File: src/rtl/uart_alu_interface_pkg.sv
// Shared definitions for the UART-to-ALU command decoder: FSM states,
// ALU opcodes and error codes.
package uart_alu_interface_pkg;

  typedef enum logic [2:0] {
    ST_WAIT_A    = 3'd0,
    ST_WAIT_B    = 3'd1,
    ST_WAIT_OP   = 3'd2,
    ST_EXEC      = 3'd3,
    ST_SEND      = 3'd4,
    ST_WAIT_DONE = 3'd5
  } state_e;

  localparam logic [5:0] OP_ADD = 6'b100000;
  localparam logic [5:0] OP_SUB = 6'b100010;
  localparam logic [5:0] OP_AND = 6'b100100;
  localparam logic [5:0] OP_OR  = 6'b100101;
  localparam logic [5:0] OP_XOR = 6'b100110;
  localparam logic [5:0] OP_NOR = 6'b100111;
  localparam logic [5:0] OP_SRA = 6'b000011;
  localparam logic [5:0] OP_SRL = 6'b000010;

  localparam logic [1:0] ERR_NONE    = 2'b00;
  localparam logic [1:0] ERR_PARITY  = 2'b01;
  localparam logic [1:0] ERR_TIMEOUT = 2'b10;

endpackage

File: src/rtl/uart_alu_interface_alu_core.sv
// Combinational ALU: A, B, opcode -> result. Unknown opcodes yield zero.
module alu_core
  import uart_alu_interface_pkg::*;
#(
  parameter int DATA_WIDTH   = 8,
  parameter int OPCODE_WIDTH = 6
) (
  input  logic [DATA_WIDTH-1:0]   i_a,
  input  logic [DATA_WIDTH-1:0]   i_b,
  input  logic [OPCODE_WIDTH-1:0] i_op,
  output logic [DATA_WIDTH-1:0]   o_result
);

  // Shift amounts at or beyond the operand width saturate explicitly.
  localparam logic [DATA_WIDTH-1:0] SHIFT_LIMIT = DATA_WIDTH'(DATA_WIDTH);

  // Opcode decode and result selection
  always_comb begin
    o_result = '0;
    case (i_op)
      OP_ADD: o_result = i_a + i_b;
      OP_SUB: o_result = i_a - i_b;
      OP_AND: o_result = i_a & i_b;
      OP_OR:  o_result = i_a | i_b;
      OP_XOR: o_result = i_a ^ i_b;
      OP_NOR: o_result = ~(i_a | i_b);
      OP_SRA: begin
        if (i_b >= SHIFT_LIMIT) o_result = {DATA_WIDTH{i_a[DATA_WIDTH-1]}};
        else                    o_result = $signed(i_a) >>> i_b;
      end
      OP_SRL: begin
        if (i_b >= SHIFT_LIMIT) o_result = '0;
        else                    o_result = i_a >> i_b;
      end
      default: o_result = '0;
    endcase
  end

endmodule

File: src/rtl/uart_alu_interface.sv
// Command decoder between UART rx/tx and the ALU. Collects A, B and opcode
// bytes, checks even parity, launches the result to the transmitter and
// waits for completion. Bad parity or inter-byte stalls drop the frame.
//
// state        | meaning
// WAIT_A       | idle, waiting for operand A
// WAIT_B       | A latched, waiting for operand B (timeout armed)
// WAIT_OP      | B latched, waiting for opcode (timeout armed)
// EXEC         | register ALU result into the tx output
// SEND         | one-cycle transmit start pulse
// WAIT_DONE    | waiting for the transmitter to finish
module uart_alu_interface
  import uart_alu_interface_pkg::*;
#(
  parameter int DATA_WIDTH     = 8,
  parameter int OPCODE_WIDTH   = 6,
  parameter int TIMEOUT_CYCLES = 1000000
) (
  input  logic                  i_clock,
  input  logic                  i_reset,
  input  logic                  i_rx_done,
  input  logic [DATA_WIDTH-1:0] i_rx_data,
  input  logic                  i_rx_parity,
  input  logic                  i_tx_done,
  output logic                  o_tx_signal,
  output logic [DATA_WIDTH-1:0] o_tx_data,
  output logic                  o_tx_parity,
  output logic                  o_busy,
  output logic                  o_error,
  output logic [1:0]            o_error_code
);

  // Counter only needs to reach TIMEOUT_CYCLES-1.
  localparam int              CNT_W    = (TIMEOUT_CYCLES > 2) ? $clog2(TIMEOUT_CYCLES) : 1;
  localparam logic [CNT_W-1:0] CNT_LAST = CNT_W'(TIMEOUT_CYCLES - 1);

  state_e                  state_q, state_d;
  logic                    rx_done_q, rx_done_d;
  logic [DATA_WIDTH-1:0]   a_q, a_d;
  logic [DATA_WIDTH-1:0]   b_q, b_d;
  logic [OPCODE_WIDTH-1:0] op_q, op_d;
  logic [CNT_W-1:0]        cnt_q, cnt_d;
  logic                    tx_signal_q, tx_signal_d;
  logic [DATA_WIDTH-1:0]   tx_data_q, tx_data_d;
  logic                    tx_parity_q, tx_parity_d;
  logic                    busy_q, busy_d;
  logic                    error_q, error_d;
  logic [1:0]              error_code_q, error_code_d;

  logic                    rx_edge;
  logic                    parity_ok;
  logic                    timeout_hit;
  logic [DATA_WIDTH-1:0]   alu_result;

  alu_core #(
    .DATA_WIDTH   (DATA_WIDTH),
    .OPCODE_WIDTH (OPCODE_WIDTH)
  ) u_alu_core (
    .i_a      (a_q),
    .i_b      (b_q),
    .i_op     (op_q),
    .o_result (alu_result)
  );

  assign rx_edge     = i_rx_done & ~rx_done_q;
  assign parity_ok   = (i_rx_parity == ^i_rx_data);
  assign timeout_hit = (cnt_q == CNT_LAST);

  // State and output registers
  always_ff @(posedge i_clock or posedge i_reset) begin
    if (i_reset) begin
      state_q      <= ST_WAIT_A;
      rx_done_q    <= 1'b0;
      a_q          <= '0;
      b_q          <= '0;
      op_q         <= '0;
      cnt_q        <= '0;
      tx_signal_q  <= 1'b0;
      tx_data_q    <= '0;
      tx_parity_q  <= 1'b0;
      busy_q       <= 1'b0;
      error_q      <= 1'b0;
      error_code_q <= ERR_NONE;
    end else begin
      state_q      <= state_d;
      rx_done_q    <= rx_done_d;
      a_q          <= a_d;
      b_q          <= b_d;
      op_q         <= op_d;
      cnt_q        <= cnt_d;
      tx_signal_q  <= tx_signal_d;
      tx_data_q    <= tx_data_d;
      tx_parity_q  <= tx_parity_d;
      busy_q       <= busy_d;
      error_q      <= error_d;
      error_code_q <= error_code_d;
    end
  end

  // Next-state, byte capture, timeout and output decode
  always_comb begin
    state_d      = state_q;
    rx_done_d    = i_rx_done;
    a_d          = a_q;
    b_d          = b_q;
    op_d         = op_q;
    cnt_d        = '0;
    tx_signal_d  = 1'b0;
    tx_data_d    = tx_data_q;
    tx_parity_d  = tx_parity_q;
    error_d      = 1'b0;
    error_code_d = error_code_q;

    case (state_q)
      ST_WAIT_A, ST_WAIT_B, ST_WAIT_OP: begin
        if (rx_edge && !parity_ok) begin
          error_d      = 1'b1;
          error_code_d = ERR_PARITY;
          state_d      = ST_WAIT_A;
          a_d          = '0;
          b_d          = '0;
          op_d         = '0;
        end else if (rx_edge) begin
          // A byte arriving on the terminal count still counts as in time.
          case (state_q)
            ST_WAIT_A: begin
              a_d     = i_rx_data;
              state_d = ST_WAIT_B;
            end
            ST_WAIT_B: begin
              b_d     = i_rx_data;
              state_d = ST_WAIT_OP;
            end
            default: begin
              op_d    = i_rx_data[OPCODE_WIDTH-1:0];
              state_d = ST_EXEC;
            end
          endcase
        end else if (state_q != ST_WAIT_A) begin
          if (timeout_hit) begin
            error_d      = 1'b1;
            error_code_d = ERR_TIMEOUT;
            state_d      = ST_WAIT_A;
            a_d          = '0;
            b_d          = '0;
            op_d         = '0;
          end else begin
            cnt_d = cnt_q + CNT_W'(1);
          end
        end
      end
      ST_EXEC: begin
        tx_data_d   = alu_result;
        tx_parity_d = ^alu_result;
        tx_signal_d = 1'b1;
        state_d     = ST_SEND;
      end
      ST_SEND: begin
        state_d = ST_WAIT_DONE;
      end
      ST_WAIT_DONE: begin
        if (i_tx_done) state_d = ST_WAIT_A;
      end
      default: begin
        state_d = ST_WAIT_A;
      end
    endcase

    busy_d = (state_d != ST_WAIT_A);
  end

  assign o_tx_signal  = tx_signal_q;
  assign o_tx_data    = tx_data_q;
  assign o_tx_parity  = tx_parity_q;
  assign o_busy       = busy_q;
  assign o_error      = error_q;
  assign o_error_code = error_code_q;

endmodule

File: config.mk
export PLATFORM = ihp-sg13g2
export DESIGN_NAME = uart_alu_interface
export DESIGN_NICKNAME = d
export VERILOG_FILES = /design/src/rtl/uart_alu_interface_pkg.sv /design/src/rtl/uart_alu_interface_alu_core.sv /design/src/rtl/uart_alu_interface.sv
export SDC_FILE = /design/constraint.sdc
export NUM_CORES = 1
export LEC_CHECK = 0
export BUFFER_PORTS_ARGS = -buffer_cell sg13g2_buf_2
export CORE_MARGIN = 20
export CORE_UTILIZATION = 50
export CTS_BUF_LIST = sg13g2_buf_4
export DETAILED_ROUTE_END_ITERATION = 16
export HOLD_SLACK_MARGIN = 0.15
export PLACE_DENSITY = 0.71
export SYNTH_ARGS = -nofsm -noshare
export SYNTH_HDL_FRONTEND = slang
export SYNTH_SLANG_ARGS = --single-unit
File: constraint.sdc
create_clock -name i_clock -period 2.41 [get_ports i_clock]
set_input_delay 0.1205 -clock i_clock [delete_from_list [all_inputs] [get_ports i_clock]]
set_output_delay 0.1205 -clock i_clock [all_outputs]
set_load 0.01 [all_outputs]
# Word-level counts from Yosys, hierarchy flattened
# Index checks and enable logic that the tools add are counted.
# totals
ff_bits,60
input_bits,13
output_inout_bits,14
word_cells,98
# classes
addsub,3
magnitude_cmp,1
eq_ne,19
n_shift,2
n_mux,38
bitwise_logic,6
n_reduce_logical,17
# ops
cell,n
$mux 20,5
$mux 8,10
$pmux 8 s8,1
$eq 6x6->1 const B,6
$mux 6,5
$add 20x1->20 const B,1
$eq 20x20->1 const B,1
$reduce_and 4->1,4
$reduce_xor 8->1,2
$mux 3,5
$eq 6x2->1 const B,2
$pmux 3 s4,1
$reduce_bool 3->1,4
$add 8x8->8,1
$and 8x8->8,1
$ge 8x4->1 const B,1
$mux 2,4
$not 8->8,1
$or 8x8->8,1
$shr 8x8->8,1
$sshr 8x8->8,1
$sub 8x8->8,1
$xor 8x8->8,1
$eq 3x2->1 const B,2
16 further kinds,24

# Depth between registers and ports, before layout
# Gate-level depths: netlist (run 1).
# depth
ltp_word,7
ltp_mapped,15
ltp_nobuf,12

# Hierarchy
# A second synthesis (run 1) with hierarchy kept.
# hier_totals
hier_cells,524
hier_area_um2,7538.6
# modules_own_cells
mod,instances,cells_per_inst,area_each_um2
uart_alu_interface,1,281,5082.1
alu_core,1,243,2456.5

# Least setup slack after synthesis (run 1)
# Ideal clock, no wire load.
# synth_path
path_kind,reg2reg
start,register op_q[3]
end,register tx_parity_q (netlist: o_tx_parity)
t_arrival_ns,1.928
required_time_ns,2.294
path_slack_ns,0.366
path_stages_with_launch,16
path_buffers,3
period_less_slack_ns,2.044
path_cell_list,dfrbpq_1 -> or2_1 -> buf_4 -> or3_1 -> buf_4 -> nor4_1 -> nor4_2 -> o21ai_1 -> a221oi_1 -> buf_2 -> and2_1 -> nor4_2 -> nand3_1 -> a21o_1 -> a221oi_1 -> or3_1
# synth_via
elab_chain_cells,3
word_cells_on_any_way,10
cone_classes,eq/ne (8); mux (1); reduce/logical (1)
# synth_rtl
element,line,source
"start, declared",uart_alu_interface.sv:41,"logic [OPCODE_WIDTH-1:0] op_q, op_d;"
"start signal, assigned",uart_alu_interface.sv:89,op_q <= op_d;
$eq 6x2->1 / $eq 6x6->1 (equally long branches),uart_alu_interface_alu_core.sv:20,case (i_op)
$pmux 8 s8 *,uart_alu_interface_alu_core.sv:20,
$reduce_xor 8->1 *,uart_alu_interface.sv:154,tx_parity_d = ^alu_result;
"end signal, assigned",uart_alu_interface.sv:93,tx_parity_q <= tx_parity_d;
"end, declared",uart_alu_interface.sv:45,"logic tx_parity_q, tx_parity_d;"
# Mark *: on every way between the ends. The rest lies on a longest branch, timed or not.
# A chain may end at the register's enable or synchronous reset.

# Final worst setup path (run 1)
# layout_path
start,register op_q[2]
end,register tx_parity_q (netlist: o_tx_parity)
# The elaborated chain is that of the path after synthesis.

==> results of run 1 <==
==> cell usage after synthesis (all sizes together), types with 20 or more instances <==
library cell	n	area share (%)
xor2	20	3.7
and2	21	2.4
nand2	29	2.7
xnor2	37	6.8
a21oi	30	3.5
dfrbpq	60	37
nand3	20	2.3
buf	46	5.1
inv	28	1.9
nor2	45	4.2
mux2	26	6.0
o21ai	50	5.8
==> final cells by class <==
cell class	count	area (µm²)
clock buffers	17	247
fillers	862	6480
multi-input cells	393	4360
flip-flops and latches	60	2940
inverters	28	154
clock inverters	4	21.8
repair buffers	99	891
==> worst max-delay path, cell delays in order, from the launching register on <==
cell and delay (ps):
sg13g2_dfrbpq_1 210, sg13g2_nand2b_2 150, sg13g2_or3_1 180, sg13g2_buf_4 100, sg13g2_nand4_1 50, sg13g2_nand4_1 200, sg13g2_o21ai_1 170, sg13g2_a221oi_1 100
sg13g2_buf_2 130, sg13g2_and2_1 90, sg13g2_nor4_2 220, sg13g2_nand3_1 140, sg13g2_a21o_1 150, sg13g2_a221oi_1 130, sg13g2_or3_1 100
==> timing repair <==
action | 4_1_cts | 5_1_grt
setup buffers | 0 | 12
endpoints found under the hold margin | 24 | 0
endpoints found under the setup margin | 0 | 1
resized for setup | 0 | 10
hold buffers | 10 | 0
==> worst paths after layout <==
path	startpoint	endpoint	slack, ps	cells past startpoint
worst max-delay path	op_q[2]	o_tx_parity	160	14
worst max register to register	op_q[2]	o_tx_parity	160	14
worst min-delay path	i_reset	a_q[2]	210	2
max in group asynchronous	i_reset	op_q[5]	1630	4
min in group i_clock	o_tx_data[6]	o_tx_data[6]	280	2
worst min register to register	o_tx_data[6]	o_tx_data[6]	280	2
==> power breakdown <==
group          switching [W]  internal (W)  total [W]
sequential         0.0000938       0.00151    0.00161
combinational       0.000653      0.000529    0.00118
clock               0.000238      0.000261   0.000499
total               0.000985       0.00230    0.00329
==> sequential cells by signal (all words and copies together), names as in the netlist <==
register / count
o_tx_data: 8
rx_done_q: 1
o_tx_parity: 1
o_error: 1
op_q: 6
b_q: 8
o_error_code: 2
cnt_q: 20
a_q: 8
o_tx_signal: 1
state_q: 3
o_busy: 1
==> cell families (layout without fill, tap and decap cells) <==
family | count (synthesis) | after routing
flops | 60 | 60
simple gates | 193 | 193
buf+inv | 74 | 148
xor+xnor | 57 | 57
mux | 28 | 28
compound gates | 115 | 115
==> layer usage <==
metal | GRT usage [%] | vias to the layer above
Metal5 | 0 | -
Metal4 | 0.168 | 2
Metal3 | 11.9 | 124
Metal2 | 18.8 | 1782
Metal1 | - | 2003
==> stage by stage <==
stage / hold slack (ps) / utilization [%] / std cells
after floorplan: 153 / - / 527
after global placement: 219 / 53.4 / 558
after detailed placement: 225 / 53.4 / 558
final: 212 / 57.1 / 601
after CTS: 206 / 56.2 / 589
after global routing: 239 / 57.1 / 601
==> run_summary.xml, run 1 <==
<?xml version="1.0" encoding="UTF-8"?>
<metrics>
  <group name="sta">
    <metric name="timing.final.hold_violations" unit="">0</metric>
    <metric name="final.period_utilization" unit="%">93.2</metric>
    <metric name="worst-slew-pin-transition" unit="ps">409</metric>
    <metric name="drv_fanout" unit="">1</metric>
    <metric name="final_setup_violation_count" unit="">0</metric>
    <metric name="finalClockSkew" unit="ps">9.41</metric>
    <metric name="relative_max_transition_margin" unit="%">83.7</metric>
    <metric name="fmax" unit="GHz">0.445</metric>
    <metric name="final_max_tran_viols" unit="">0</metric>
    <metric name="final_period_minus_worst_setup_slack" unit="ps">2250</metric>
    <metric name="finalSetupTns" unit="ps">0</metric>
    <metric name="post-route-worst-setup-slack" unit="ps">164</metric>
  </group>
  <group name="grt">
    <metric name="globalRouteTotalUtil" unit="%">7.51</metric>
    <metric name="grt_start_max_net_pins" unit="">17</metric>
    <metric name="grt_pass1_wl" unit="µm">23600</metric>
    <metric name="antenna_found_initial" unit="">0</metric>
    <metric name="total_overflow_reported_by_the_global_router" unit="">0</metric>
    <metric name="vias_in_the_first_global_route" unit="">3861</metric>
  </group>
  <group name="job">
    <metric name="cap_violations" unit="">0</metric>
  </group>
  <group name="clocking">
    <metric name="cts.reportedPaths.clkPinSlew" unit="ps">40</metric>
    <metric name="clk_root_buffer_cell" unit="">sg13g2_buf_4</metric>
    <metric name="cts_max_path_buffers" unit="">2</metric>
    <metric name="cts.htree.levels" unit="">4</metric>
    <metric name="insertion_delay" unit="ps">280</metric>
    <metric name="clock_tree_from_tritoncts" unit="">done</metric>
    <metric name="inserted_clock_buffers" unit="">17</metric>
    <metric name="sinks_on_the_clock_net" unit="">60</metric>
  </group>
  <group name="routing">
    <metric name="antenna_left" unit="">0</metric>
    <metric name="drt-metal2-wl" unit="µm">7470</metric>
    <metric name="detail_route.vias_per_cell" unit="">6.51</metric>
    <metric name="detailroute.via_count" unit="">3911</metric>
    <metric name="metal4_wirelength" unit="µm">700</metric>
    <metric name="route.detailed.drc" unit="">0</metric>
    <metric name="max_used_layer" unit="">Metal5</metric>
    <metric name="wl_per_cell" unit="µm">24.4</metric>
    <metric name="metal3_length" unit="µm">6500</metric>
    <metric name="detailed_route_iter0_violations" unit="">167</metric>
    <metric name="totalWireLength" unit="µm">14700</metric>
    <metric name="detail_route.first_pass.iterations" unit="">6</metric>
  </group>
  <group name="synth">
    <metric name="syn-instance-count" unit="">527</metric>
    <metric name="synth_mux_area_share" unit="%">6.98</metric>
    <metric name="synth_simple_gate_area_share" unit="%">23.1</metric>
    <metric name="average_size_of_a_mapped_cell" unit="µm²">14.9</metric>
    <metric name="synth_area" unit="µm²">7850</metric>
    <metric name="synthXorXnorAreaFrac" unit="%">10.5</metric>
    <metric name="synth_flop_cell" unit="">sg13g2_dfrbpq_1</metric>
    <metric name="ys_seq_elements" unit="">60</metric>
    <metric name="area_fraction_in_compound_gates_after_synthesis" unit="%">14.9</metric>
    <metric name="synth_nets" unit="">540</metric>
    <metric name="synth.yosys.seq_area_share" unit="%">37.5</metric>
    <metric name="distinct_cells_synth" unit="">33</metric>
    <metric name="yosysWarningCount" unit="">1</metric>
    <metric name="dominant_combinational_cell_family_by_area_after_synthesis" unit="">simple AND/OR/NAND/NOR gates</metric>
  </group>
  <group name="die">
    <metric name="core.rowCount" unit="">32</metric>
    <metric name="io-pin-count" unit="">27</metric>
    <metric name="die_x" unit="µm">165</metric>
    <metric name="start_util" unit="%">52.0</metric>
    <metric name="tap_cells" unit="">0</metric>
    <metric name="coreArea" unit="µm²">15100</metric>
    <metric name="design.die.area" unit="µm²">27300</metric>
    <metric name="die_height" unit="µm">165</metric>
  </group>
  <group name="setup_path">
    <metric name="critPathKind" unit="">flip-flop to flip-flop</metric>
    <metric name="crit_path_end_kind" unit="">flip-flop</metric>
    <metric name="setup.worst_path.start_class" unit="">flip-flop</metric>
    <metric name="critical_path_arrival" unit="ps">2410</metric>
    <metric name="timing.critical_path.fanout_max" unit="">8</metric>
    <metric name="worst_ep_required_time" unit="ps">2570</metric>
  </group>
  <group name="power_and_ir_drop">
    <metric name="p_leak" unit="nW">441</metric>
    <metric name="power_density" unit="nW/µm²">381</metric>
    <metric name="vdd_drop_max" unit="µV">4760</metric>
    <metric name="total_power" unit="W">0.00329</metric>
  </group>
  <group name="layout">
    <metric name="nets" unit="">612</metric>
    <metric name="layout.cells.most_common" unit="">sg13g2_dfrbpq_1</metric>
    <metric name="layout-drive-gt1-share" unit="%">10.6</metric>
    <metric name="layout.cells.most_common_list" unit="">58 x sg13g2_dfrbpq_1, 55 x sg13g2_buf_1, 50 x sg13g2_o21ai_1</metric>
    <metric name="layout.cell_area.non_filler" unit="µm²">8620</metric>
    <metric name="antenna_diode_count" unit="">0</metric>
    <metric name="flow.area_growth_from_synthesis" unit="%">9.78</metric>
  </group>
  <group name="place">
    <metric name="portBuffers" unit="">26</metric>
    <metric name="dpl_cell_area" unit="µm²">8060</metric>
    <metric name="detailedPlacementHpwl" unit="µm">11300</metric>
    <metric name="placement.setup.worst_slack" unit="ps">80.8</metric>
    <metric name="gp_congestion" unit="">0.521</metric>
  </group>
  <group name="status">
    <metric name="status" unit="">complete, but fails checks</metric>
    <metric name="violations" unit="">fanout limit</metric>
  </group>
  <group name="min_path">
    <metric name="kind_of_path_behind_the_tightest_hold_check" unit="">input port to async pin</metric>
  </group>
</metrics>
Note: power is estimated with default switching activity, not from simulation.
==> inputs of run 2 (changes only) <==
--- a/config.mk
+++ b/config.mk
@@ -5,6 +5,7 @@
 export SDC_FILE = /design/constraint.sdc
 export NUM_CORES = 1
 export LEC_CHECK = 0
+export ABC_AREA = 1
 export BUFFER_PORTS_ARGS = -buffer_cell sg13g2_buf_2
 export CORE_MARGIN = 20
 export CORE_UTILIZATION = 50
==> run_summary.xml, run 2 <==
<?xml version="1.0" encoding="UTF-8"?>
<metrics>
  <group name="layout">
    <metric name="flow.area_growth_from_synthesis" unit="%">8.73</metric>
    <metric name="ff_latch_area" unit="µm²">2940</metric>
    <metric name="largest-register" unit="">cnt_q</metric>
    <metric name="layout.cells.most_common" unit="">sg13g2_nand2_1</metric>
    <metric name="nets" unit="">668</metric>
    <metric name="layout-drive-gt1-share" unit="%">17.4</metric>
    <metric name="largest_reg_flops" unit="">20</metric>
    <metric name="multi_input_comb_area" unit="µm²">3940</metric>
    <metric name="antenna_diode_count" unit="">0</metric>
    <metric name="final_core_utilization" unit="%">57.2</metric>
    <metric name="nFillCells" unit="">831</metric>
    <metric name="layout.cells.most_common_list" unit="">132 x sg13g2_nand2_1, 66 x sg13g2_inv_1, 60 x sg13g2_dfrbpq_1</metric>
  </group>
  <group name="die">
    <metric name="tap_cells" unit="">0</metric>
    <metric name="coreArea" unit="µm²">14300</metric>
    <metric name="core.rowCount" unit="">31</metric>
    <metric name="design.die.area" unit="µm²">26500</metric>
    <metric name="start_util" unit="%">52.6</metric>
    <metric name="io-pin-count" unit="">27</metric>
    <metric name="die_x" unit="µm">163</metric>
    <metric name="die_height" unit="µm">163</metric>
  </group>
  <group name="power_and_ir_drop">
    <metric name="p_leak" unit="nW">416</metric>
    <metric name="pwr-share-comb" unit="%">43.3</metric>
    <metric name="power.clock.fraction" unit="%">12.3</metric>
    <metric name="power_density" unit="nW/µm²">487</metric>
    <metric name="total_power" unit="W">0.00400</metric>
    <metric name="vdd_drop_max" unit="µV">13200</metric>
    <metric name="netSwitchingFraction" unit="%">36.0</metric>
    <metric name="total_switching_power" unit="W">0.00144</metric>
    <metric name="p_int" unit="W">0.00256</metric>
    <metric name="sequentialPowerShare" unit="%">44.3</metric>
  </group>
  <group name="grt">
    <metric name="total_overflow_reported_by_the_global_router" unit="">0</metric>
    <metric name="grt_start_max_net_pins" unit="">17</metric>
    <metric name="vias_in_the_first_global_route" unit="">3858</metric>
    <metric name="globalRouteTotalUtil" unit="%">7.31</metric>
    <metric name="antenna_found_initial" unit="">0</metric>
    <metric name="grt_pass1_wl" unit="µm">22600</metric>
  </group>
  <group name="clocking">
    <metric name="inserted_clock_buffers" unit="">17</metric>
    <metric name="insertion_delay" unit="ps">270</metric>
    <metric name="clock_tree_from_tritoncts" unit="">done</metric>
    <metric name="clk_root_buffer_cell" unit="">sg13g2_buf_4</metric>
    <metric name="cts.htree.levels" unit="">4</metric>
    <metric name="cts.reportedPaths.clkPinSlew" unit="ps">40</metric>
    <metric name="cts_max_path_buffers" unit="">2</metric>
    <metric name="sinks_on_the_clock_net" unit="">60</metric>
    <metric name="post-cts-setup-buffers" unit="">0</metric>
  </group>
  <group name="setup_path">
    <metric name="worst_ep_required_time" unit="ps">2570</metric>
    <metric name="number_of_buffers_and_inverters_on_the_critical_path" unit="">2</metric>
    <metric name="setup.worst_path.start_class" unit="">flip-flop</metric>
    <metric name="critical_path.top_delay_family" unit="">simple AND/OR/NAND/NOR gates</metric>
    <metric name="path_cells" unit="">inv_1 &gt; nand3_1 &gt; buf_1 &gt; nor2_2 &gt; nand2_2 &gt; o21ai_1 &gt; nand2_1 &gt; nand3_1 &gt; nor2b_2 &gt; nand2_2 &gt; nand2_1 &gt; nand2_1 &gt; nand2_2 &gt; nand3_1 &gt; nand2_2 &gt; nand2_1 &gt; nand3_1 &gt; nand2_1 &gt; nand2_2 &gt; nand2_1 &gt; nand2_1 &gt; nand3_1 &gt; nand2_1</metric>
    <metric name="slowest_delay" unit="ps">230</metric>
    <metric name="critical_path_arrival" unit="ps">2270</metric>
    <metric name="critPathKind" unit="">flip-flop to flip-flop</metric>
    <metric name="timing.critical_path.fanout_max" unit="">7</metric>
    <metric name="cpMostUsedCell" unit="">sg13g2_nand2_1</metric>
    <metric name="critical-path-slowest-cell" unit="">sg13g2_dfrbpq_1</metric>
    <metric name="crit_path_end_kind" unit="">flip-flop</metric>
  </group>
  <group name="synth">
    <metric name="yosysWarningCount" unit="">1</metric>
    <metric name="ys_seq_elements" unit="">60</metric>
    <metric name="synth.largest_area_cell" unit="">sg13g2_dfrbpq_1</metric>
    <metric name="syn-instance-count" unit="">593</metric>
    <metric name="synthTopCellsByArea" unit="">sg13g2_dfrbpq_1 39%, sg13g2_nand2_1 13%, sg13g2_o21ai_1 6.6%</metric>
    <metric name="synth_flop_cell" unit="">sg13g2_dfrbpq_1</metric>
    <metric name="synth_nets" unit="">606</metric>
    <metric name="distinct_cells_synth" unit="">34</metric>
    <metric name="synthXorXnorAreaFrac" unit="%">3.66</metric>
    <metric name="synth_commonest_cells" unit="">132 x sg13g2_nand2_1, 62 x sg13g2_inv_1, 60 x sg13g2_dfrbpq_1</metric>
    <metric name="synth_simple_gate_area_share" unit="%">37.0</metric>
    <metric name="synth.yosys.seq_area_share" unit="%">39.0</metric>
    <metric name="post-synth-top-count-cell" unit="">sg13g2_nand2_1</metric>
    <metric name="yosys.area.top_type_share" unit="%">39.0</metric>
    <metric name="dominant_combinational_cell_family_by_area_after_synthesis" unit="">simple AND/OR/NAND/NOR gates</metric>
    <metric name="synth_area" unit="µm²">7540</metric>
    <metric name="area_fraction_in_compound_gates_after_synthesis" unit="%">11.1</metric>
    <metric name="average_size_of_a_mapped_cell" unit="µm²">12.7</metric>
    <metric name="synth_mux_area_share" unit="%">0.481</metric>
  </group>
  <group name="min_path">
    <metric name="kind_of_path_behind_the_tightest_hold_check" unit="">flip-flop to flip-flop</metric>
  </group>
  <group name="place">
    <metric name="gp_congestion" unit="">0.516</metric>
    <metric name="detailedPlacementHpwl" unit="µm">11100</metric>
    <metric name="portBuffers" unit="">26</metric>
  </group>
  <group name="routing">
    <metric name="detail_route.first_pass.iterations" unit="">4</metric>
    <metric name="route.detailed.drc" unit="">0</metric>
    <metric name="wl_per_cell" unit="µm">21.1</metric>
    <metric name="detailroute.via_count" unit="">3942</metric>
    <metric name="detail_route.vias_per_cell" unit="">6.00</metric>
    <metric name="totalWireLength" unit="µm">13900</metric>
    <metric name="detailed_route_iter0_violations" unit="">208</metric>
    <metric name="antenna_left" unit="">0</metric>
  </group>
  <group name="job">
    <metric name="cap_violations" unit="">0</metric>
  </group>
  <group name="sta">
    <metric name="worst-slew-pin-transition" unit="ps">387</metric>
    <metric name="drv_fanout" unit="">1</metric>
    <metric name="finalClockSkew" unit="ps">8.12</metric>
    <metric name="relative_max_transition_margin" unit="%">84.6</metric>
    <metric name="final_setup_violation_count" unit="">0</metric>
    <metric name="fmax" unit="GHz">0.472</metric>
    <metric name="timing.final.hold_violations" unit="">0</metric>
    <metric name="final_period_minus_worst_setup_slack" unit="ps">2120</metric>
    <metric name="grt_setup_unrepaired" unit="">false</metric>
    <metric name="final.period_utilization" unit="%">87.8</metric>
    <metric name="finalSetupTns" unit="ps">0</metric>
    <metric name="final_max_tran_viols" unit="">0</metric>
  </group>
  <group name="status">
    <metric name="status" unit="">complete, but fails checks</metric>
    <metric name="violations" unit="">fanout limit</metric>
  </group>
</metrics>
[run 2: cell count changes in the layout (fill, tap and decap cells not counted), moves of 9 or more]
cell,before,now
sg13g2_a21o_1,13,3
sg13g2_a221oi_1,10,1
sg13g2_and2_1,21,4
sg13g2_buf_1,55,24
sg13g2_inv_1,31,66
sg13g2_inv_2,1,12
sg13g2_mux2_1,26,2
sg13g2_nand2_1,29,132
sg13g2_nand2_2,0,30
sg13g2_nand3_1,20,43
sg13g2_nor2_2,0,16
sg13g2_nor3_1,10,27
sg13g2_xnor2_1,37,15
sg13g2_xor2_1,20,4
[run 2: repair_timing]
action / 4_1_cts / 5_1_grt
hold endpoints to repair: 21 / 0
hold buffers: 11 / 0
resized for setup: 0 / 0
[run 2: cell type report]
| type | count | share of cell area [%] |
|---|---|---|
| Sequential cell | 60 | 35.8 |
| Inverter | 76 | 5.44 |
| Timing Repair Buffer | 63 | 7.41 |
| Clock inverter | 4 | 0.266 |
| Multi-Input combinational cell | 437 | 48.0 |
| Clock buffer | 17 | 3.01 |
[run 2: cells by family after synthesis]
family	Yosys count
DFF	60
and+or+nand+nor	327
xor gates and xnor gates	19
muxes	2
AOI/OAI and AO/OA	89
buffers and inverters	96
[run 2: power groups by stage]
stage / clock network, W / logic (W) / registers [W]
floorplan: 0 / 0.00140 / 0.00174
global placement: 0 / 0.00167 / 0.00178
detailed placement: 0 / 0.00170 / 0.00179
CTS: 0.000508 / 0.00172 / 0.00177
global route: 0.000549 / 0.00192 / 0.00179
finish: 0.000493 / 0.00173 / 0.00177
[run 2: routing by layer]
layer	global-route usage [%]	routed length (µm)
Metal3	11.5	6110
Metal4	0.0347	569
Metal2	18.6	7200
Metal5	0	0
[run 2: path summary, 6_finish.rpt]
| path | startpoint | to | slack (ps) | cells after the start |
|---|---|---|---|---|
| setup / recovery | b_q[4] | o_tx_parity | 290 | 23 |
| hold / removal | cnt_q[0] | cnt_q[0] | 280 | 1 |
| setup reg to reg | b_q[4] | o_tx_parity | 290 | 23 |
| hold reg to reg | cnt_q[0] | cnt_q[0] | 280 | 1 |
| max in group asynchronous | i_reset | a_q[5] | 1380 | 5 |
| min in group asynchronous | i_reset | a_q[2] | 540 | 3 |
[run 2: worst reg2reg max path: stages, from the launching register on]
cell	delay, ps
sg13g2_dfrbpq_1	230
sg13g2_inv_1	100
sg13g2_nand3_1	60
sg13g2_buf_1	210
sg13g2_nor2_2	110
sg13g2_nand2_2	50
sg13g2_o21ai_1	100
sg13g2_nand2_1	60
sg13g2_nand3_1	130
sg13g2_nor2b_2	110
sg13g2_nand2_2	80
sg13g2_nand2_1	50
sg13g2_nand2_1	70
sg13g2_nand2_2	50
sg13g2_nand3_1	130
sg13g2_nand2_2	70
sg13g2_nand2_1	50
sg13g2_nand3_1	50
sg13g2_nand2_1	60
sg13g2_nand2_2	40
sg13g2_nand2_1	50
sg13g2_nand2_1	40
sg13g2_nand3_1	70
sg13g2_nand2_1	40
[run 2: through the flow]
stage | worst slack (ps) | area, µm² | cells | hold WS [ps]
final | 293 | 8200 | 657 | 284
after global routing | 122 | 8200 | 657 | 298
after CTS | 331 | 8200 | 657 | 289
after detailed placement | 346 | 7750 | 625 | 221
after global placement | 364 | 7750 | 625 | 219
after floorplan | 719 | 7540 | 593 | 153
==> inputs of run 3 (changes only) <==
--- a/config.mk
+++ b/config.mk
@@ -7,9 +7,8 @@
 export LEC_CHECK = 0
 export ABC_AREA = 1
 export BUFFER_PORTS_ARGS = -buffer_cell sg13g2_buf_2
-export CORE_MARGIN = 20
+export CORE_MARGIN = 35
 export CORE_UTILIZATION = 50
-export CTS_BUF_LIST = sg13g2_buf_4
 export DETAILED_ROUTE_END_ITERATION = 16
 export HOLD_SLACK_MARGIN = 0.15
 export PLACE_DENSITY = 0.71
==> run_summary.xml, run 3 (synthesis results as in run 2) <==
<?xml version="1.0" encoding="UTF-8"?>
<metrics>
  <group name="clocking">
    <metric name="sinks_on_the_clock_net" unit="">60</metric>
    <metric name="post-cts-setup-buffers" unit="">0</metric>
    <metric name="cts.htree.levels" unit="">4</metric>
    <metric name="inserted_clock_buffers" unit="">17</metric>
    <metric name="clock_tree_from_tritoncts" unit="">done</metric>
    <metric name="clk_root_buffer_cell" unit="">sg13g2_buf_4</metric>
    <metric name="insertion_delay" unit="ps">330</metric>
    <metric name="cts_max_path_buffers" unit="">2</metric>
    <metric name="cts.reportedPaths.clkPinSlew" unit="ps">30</metric>
  </group>
  <group name="routing">
    <metric name="detail_route.first_pass.iterations" unit="">4</metric>
    <metric name="detailroute.via_count" unit="">3937</metric>
    <metric name="metal4_wirelength" unit="µm">625</metric>
    <metric name="detail_route.vias_per_cell" unit="">5.98</metric>
    <metric name="drt-metal2-wl" unit="µm">7460</metric>
    <metric name="antenna_left" unit="">0</metric>
    <metric name="route.detailed.drc" unit="">0</metric>
    <metric name="detailed_route_iter0_violations" unit="">164</metric>
    <metric name="wl_per_cell" unit="µm">21.7</metric>
    <metric name="metal3_length" unit="µm">6170</metric>
    <metric name="totalWireLength" unit="µm">14300</metric>
  </group>
  <group name="grt">
    <metric name="total_overflow_reported_by_the_global_router" unit="">0</metric>
    <metric name="grt_pass1_wl" unit="µm">23500</metric>
    <metric name="globalRouteTotalUtil" unit="%">5.32</metric>
    <metric name="grt_start_max_net_pins" unit="">17</metric>
    <metric name="antenna_found_initial" unit="">0</metric>
    <metric name="vias_in_the_first_global_route" unit="">3979</metric>
  </group>
  <group name="layout">
    <metric name="largest_reg_flops" unit="">20</metric>
    <metric name="antenna_diode_count" unit="">0</metric>
    <metric name="final_core_utilization" unit="%">58.2</metric>
    <metric name="layout.cells.most_common_list" unit="">132 x sg13g2_nand2_1, 66 x sg13g2_inv_1, 60 x sg13g2_dfrbpq_1</metric>
    <metric name="layout.cell_area.non_filler" unit="µm²">8350</metric>
    <metric name="layout.cells.most_common" unit="">sg13g2_nand2_1</metric>
    <metric name="nets" unit="">669</metric>
    <metric name="layout-drive-gt1-share" unit="%">17.2</metric>
    <metric name="largest-register" unit="">cnt_q</metric>
    <metric name="nFillCells" unit="">829</metric>
    <metric name="flow.area_growth_from_synthesis" unit="%">10.7</metric>
  </group>
  <group name="die">
    <metric name="die_height" unit="µm">193</metric>
    <metric name="die_x" unit="µm">193</metric>
    <metric name="io-pin-count" unit="">27</metric>
    <metric name="coreArea" unit="µm²">14300</metric>
    <metric name="core.rowCount" unit="">31</metric>
    <metric name="tap_cells" unit="">0</metric>
    <metric name="design.die.area" unit="µm²">37200</metric>
    <metric name="start_util" unit="%">52.6</metric>
  </group>
  <group name="sta">
    <metric name="timing.final.hold_violations" unit="">0</metric>
    <metric name="worst-slew-pin-transition" unit="ps">349</metric>
    <metric name="fmax" unit="GHz">0.467</metric>
    <metric name="finalSetupTns" unit="ps">0</metric>
    <metric name="finalClockSkew" unit="ps">6.59</metric>
    <metric name="drv_fanout" unit="">1</metric>
    <metric name="grt_setup_unrepaired" unit="">false</metric>
    <metric name="final_period_minus_worst_setup_slack" unit="ps">2140</metric>
    <metric name="final_max_tran_viols" unit="">0</metric>
    <metric name="relative_max_transition_margin" unit="%">86.1</metric>
    <metric name="final.period_utilization" unit="%">88.8</metric>
    <metric name="final_setup_violation_count" unit="">0</metric>
  </group>
  <group name="status">
    <metric name="status" unit="">complete, but fails checks</metric>
    <metric name="violations" unit="">fanout limit</metric>
  </group>
  <group name="power_and_ir_drop">
    <metric name="p_leak" unit="nW">412</metric>
    <metric name="power_density" unit="nW/µm²">516</metric>
    <metric name="vdd_drop_max" unit="µV">13100</metric>
  </group>
  <group name="setup_path">
    <metric name="setup.worst_path.start_class" unit="">flip-flop</metric>
    <metric name="cpMostUsedCell" unit="">sg13g2_nand2_1</metric>
    <metric name="reg2reg_setup_slack" unit="ps">270</metric>
    <metric name="crit_end" unit="">o_tx_parity</metric>
    <metric name="critical-path-slowest-cell" unit="">sg13g2_dfrbpq_1</metric>
    <metric name="r2r_path_end" unit="">o_tx_parity</metric>
    <metric name="slowest_delay" unit="ps">260</metric>
    <metric name="critical_path_arrival" unit="ps">2350</metric>
    <metric name="crit_path_end_kind" unit="">flip-flop</metric>
    <metric name="critPathKind" unit="">flip-flop to flip-flop</metric>
    <metric name="critical_path.startpoint" unit="">b_q[5]</metric>
    <metric name="worst_r2r_start" unit="">b_q[5]</metric>
    <metric name="path_cells" unit="">nor2_2 &gt; nand3_1 &gt; buf_1 &gt; nor2_2 &gt; nand2_2 &gt; o21ai_1 &gt; nand2_1 &gt; nand3_1 &gt; nor2b_2 &gt; nand2_2 &gt; nand2_1 &gt; nand2_1 &gt; nand2_2 &gt; nand3_1 &gt; nand2_2 &gt; nand2_1 &gt; nand3_1 &gt; nand2_1 &gt; nand2_2 &gt; nand2_1 &gt; nand2_1 &gt; nand3_1 &gt; nand2_1</metric>
    <metric name="timing.critical_path.fanout_max" unit="">7</metric>
    <metric name="worst-r2r-cell-count" unit="">23</metric>
    <metric name="worst_ep_required_time" unit="ps">2620</metric>
  </group>
  <group name="place">
    <metric name="portBuffers" unit="">26</metric>
    <metric name="gp_congestion" unit="">0.510</metric>
    <metric name="dpl_cell_area" unit="µm²">7760</metric>
    <metric name="detailedPlacementHpwl" unit="µm">11600</metric>
  </group>
  <group name="job">
    <metric name="cap_violations" unit="">0</metric>
  </group>
  <group name="min_path">
    <metric name="kind_of_path_behind_the_tightest_hold_check" unit="">input port to flip-flop</metric>
  </group>
</metrics>
## run 3: cell types whose count changed in the layout (fill, tap and decap cells not counted), sizes merged
cell / previous run / this run
buf: 69 / 70
## run 3: worst min path at each step
stage                   start         to  slack, ps  depth (start not counted)
finish              i_rx_done  rx_done_q        260                          2
global route        i_rx_done  rx_done_q        240                          2
global placement    i_rx_done  rx_done_q        220                          1
detailed placement  i_rx_done  rx_done_q        220                          1
CTS                 i_rx_done  rx_done_q        250                          2
floorplan           i_rx_done  rx_done_q        150                          0
## run 3: layout make-up
class / instances / area, µm² / area share, %
Clock buffer: 17 / 392 / 4.69
Clock inverter: 4 / 21.8 / 0.261
Inverter: 76 / 446 / 5.35
Multi-Input combinational cell: 437 / 3940 / 47.2
Sequential cell: 60 / 2940 / 35.2
Timing Repair Buffer: 64 / 613 / 7.34
## run 3: layer usage
layer   GRT usage [%]  share of wire [%]  vias to the layer above
Metal3           8.42                 43                       81
Metal4              0                4.4                        4
Metal2           13.4                 52                     1775
Metal1              -                  -                     2077
Metal5              0               0.18                        -
## run 3: critical path: cells and delay by family (launching register included)
| family | cells | cell delay (ps) |
|---|---|---|
| buffers and inverters | 1 | 220 |
| AO/OA/AOI/OAI | 1 | 90 |
| AND/OR/NAND/NOR | 21 | 1460 |
| flip-flops | 1 | 260 |
## run 3: metrics by stage
| step | setup slack (ps) | instances | total power (W) | hold WS (ps) |
|---|---|---|---|---|
| 6_report | 270 | 658 | 0.00431 | 264 |
| 3_5_place_dp | 331 | 626 | 0.00350 | 223 |
| 2_1_floorplan | 719 | 593 | 0.00314 | 153 |
| 5_1_grt | 66.3 | 658 | 0.00463 | 242 |
| 3_3_place_gp | 349 | 626 | 0.00347 | 218 |
| 4_1_cts | 320 | 658 | 0.00432 | 250 |
## run 3: timing repair
action,CTS,global route
endpoints found under the hold margin,30,0
gates resized for setup,0,0
hold buffers,11,0
## run 3: power by group
part | switching [W] | internal, W | total, W
combinational | 0.00108 | 0.000660 | 0.00174
clock | 0.000290 | 0.000504 | 0.000794
sequential | 0.000128 | 0.00164 | 0.00177
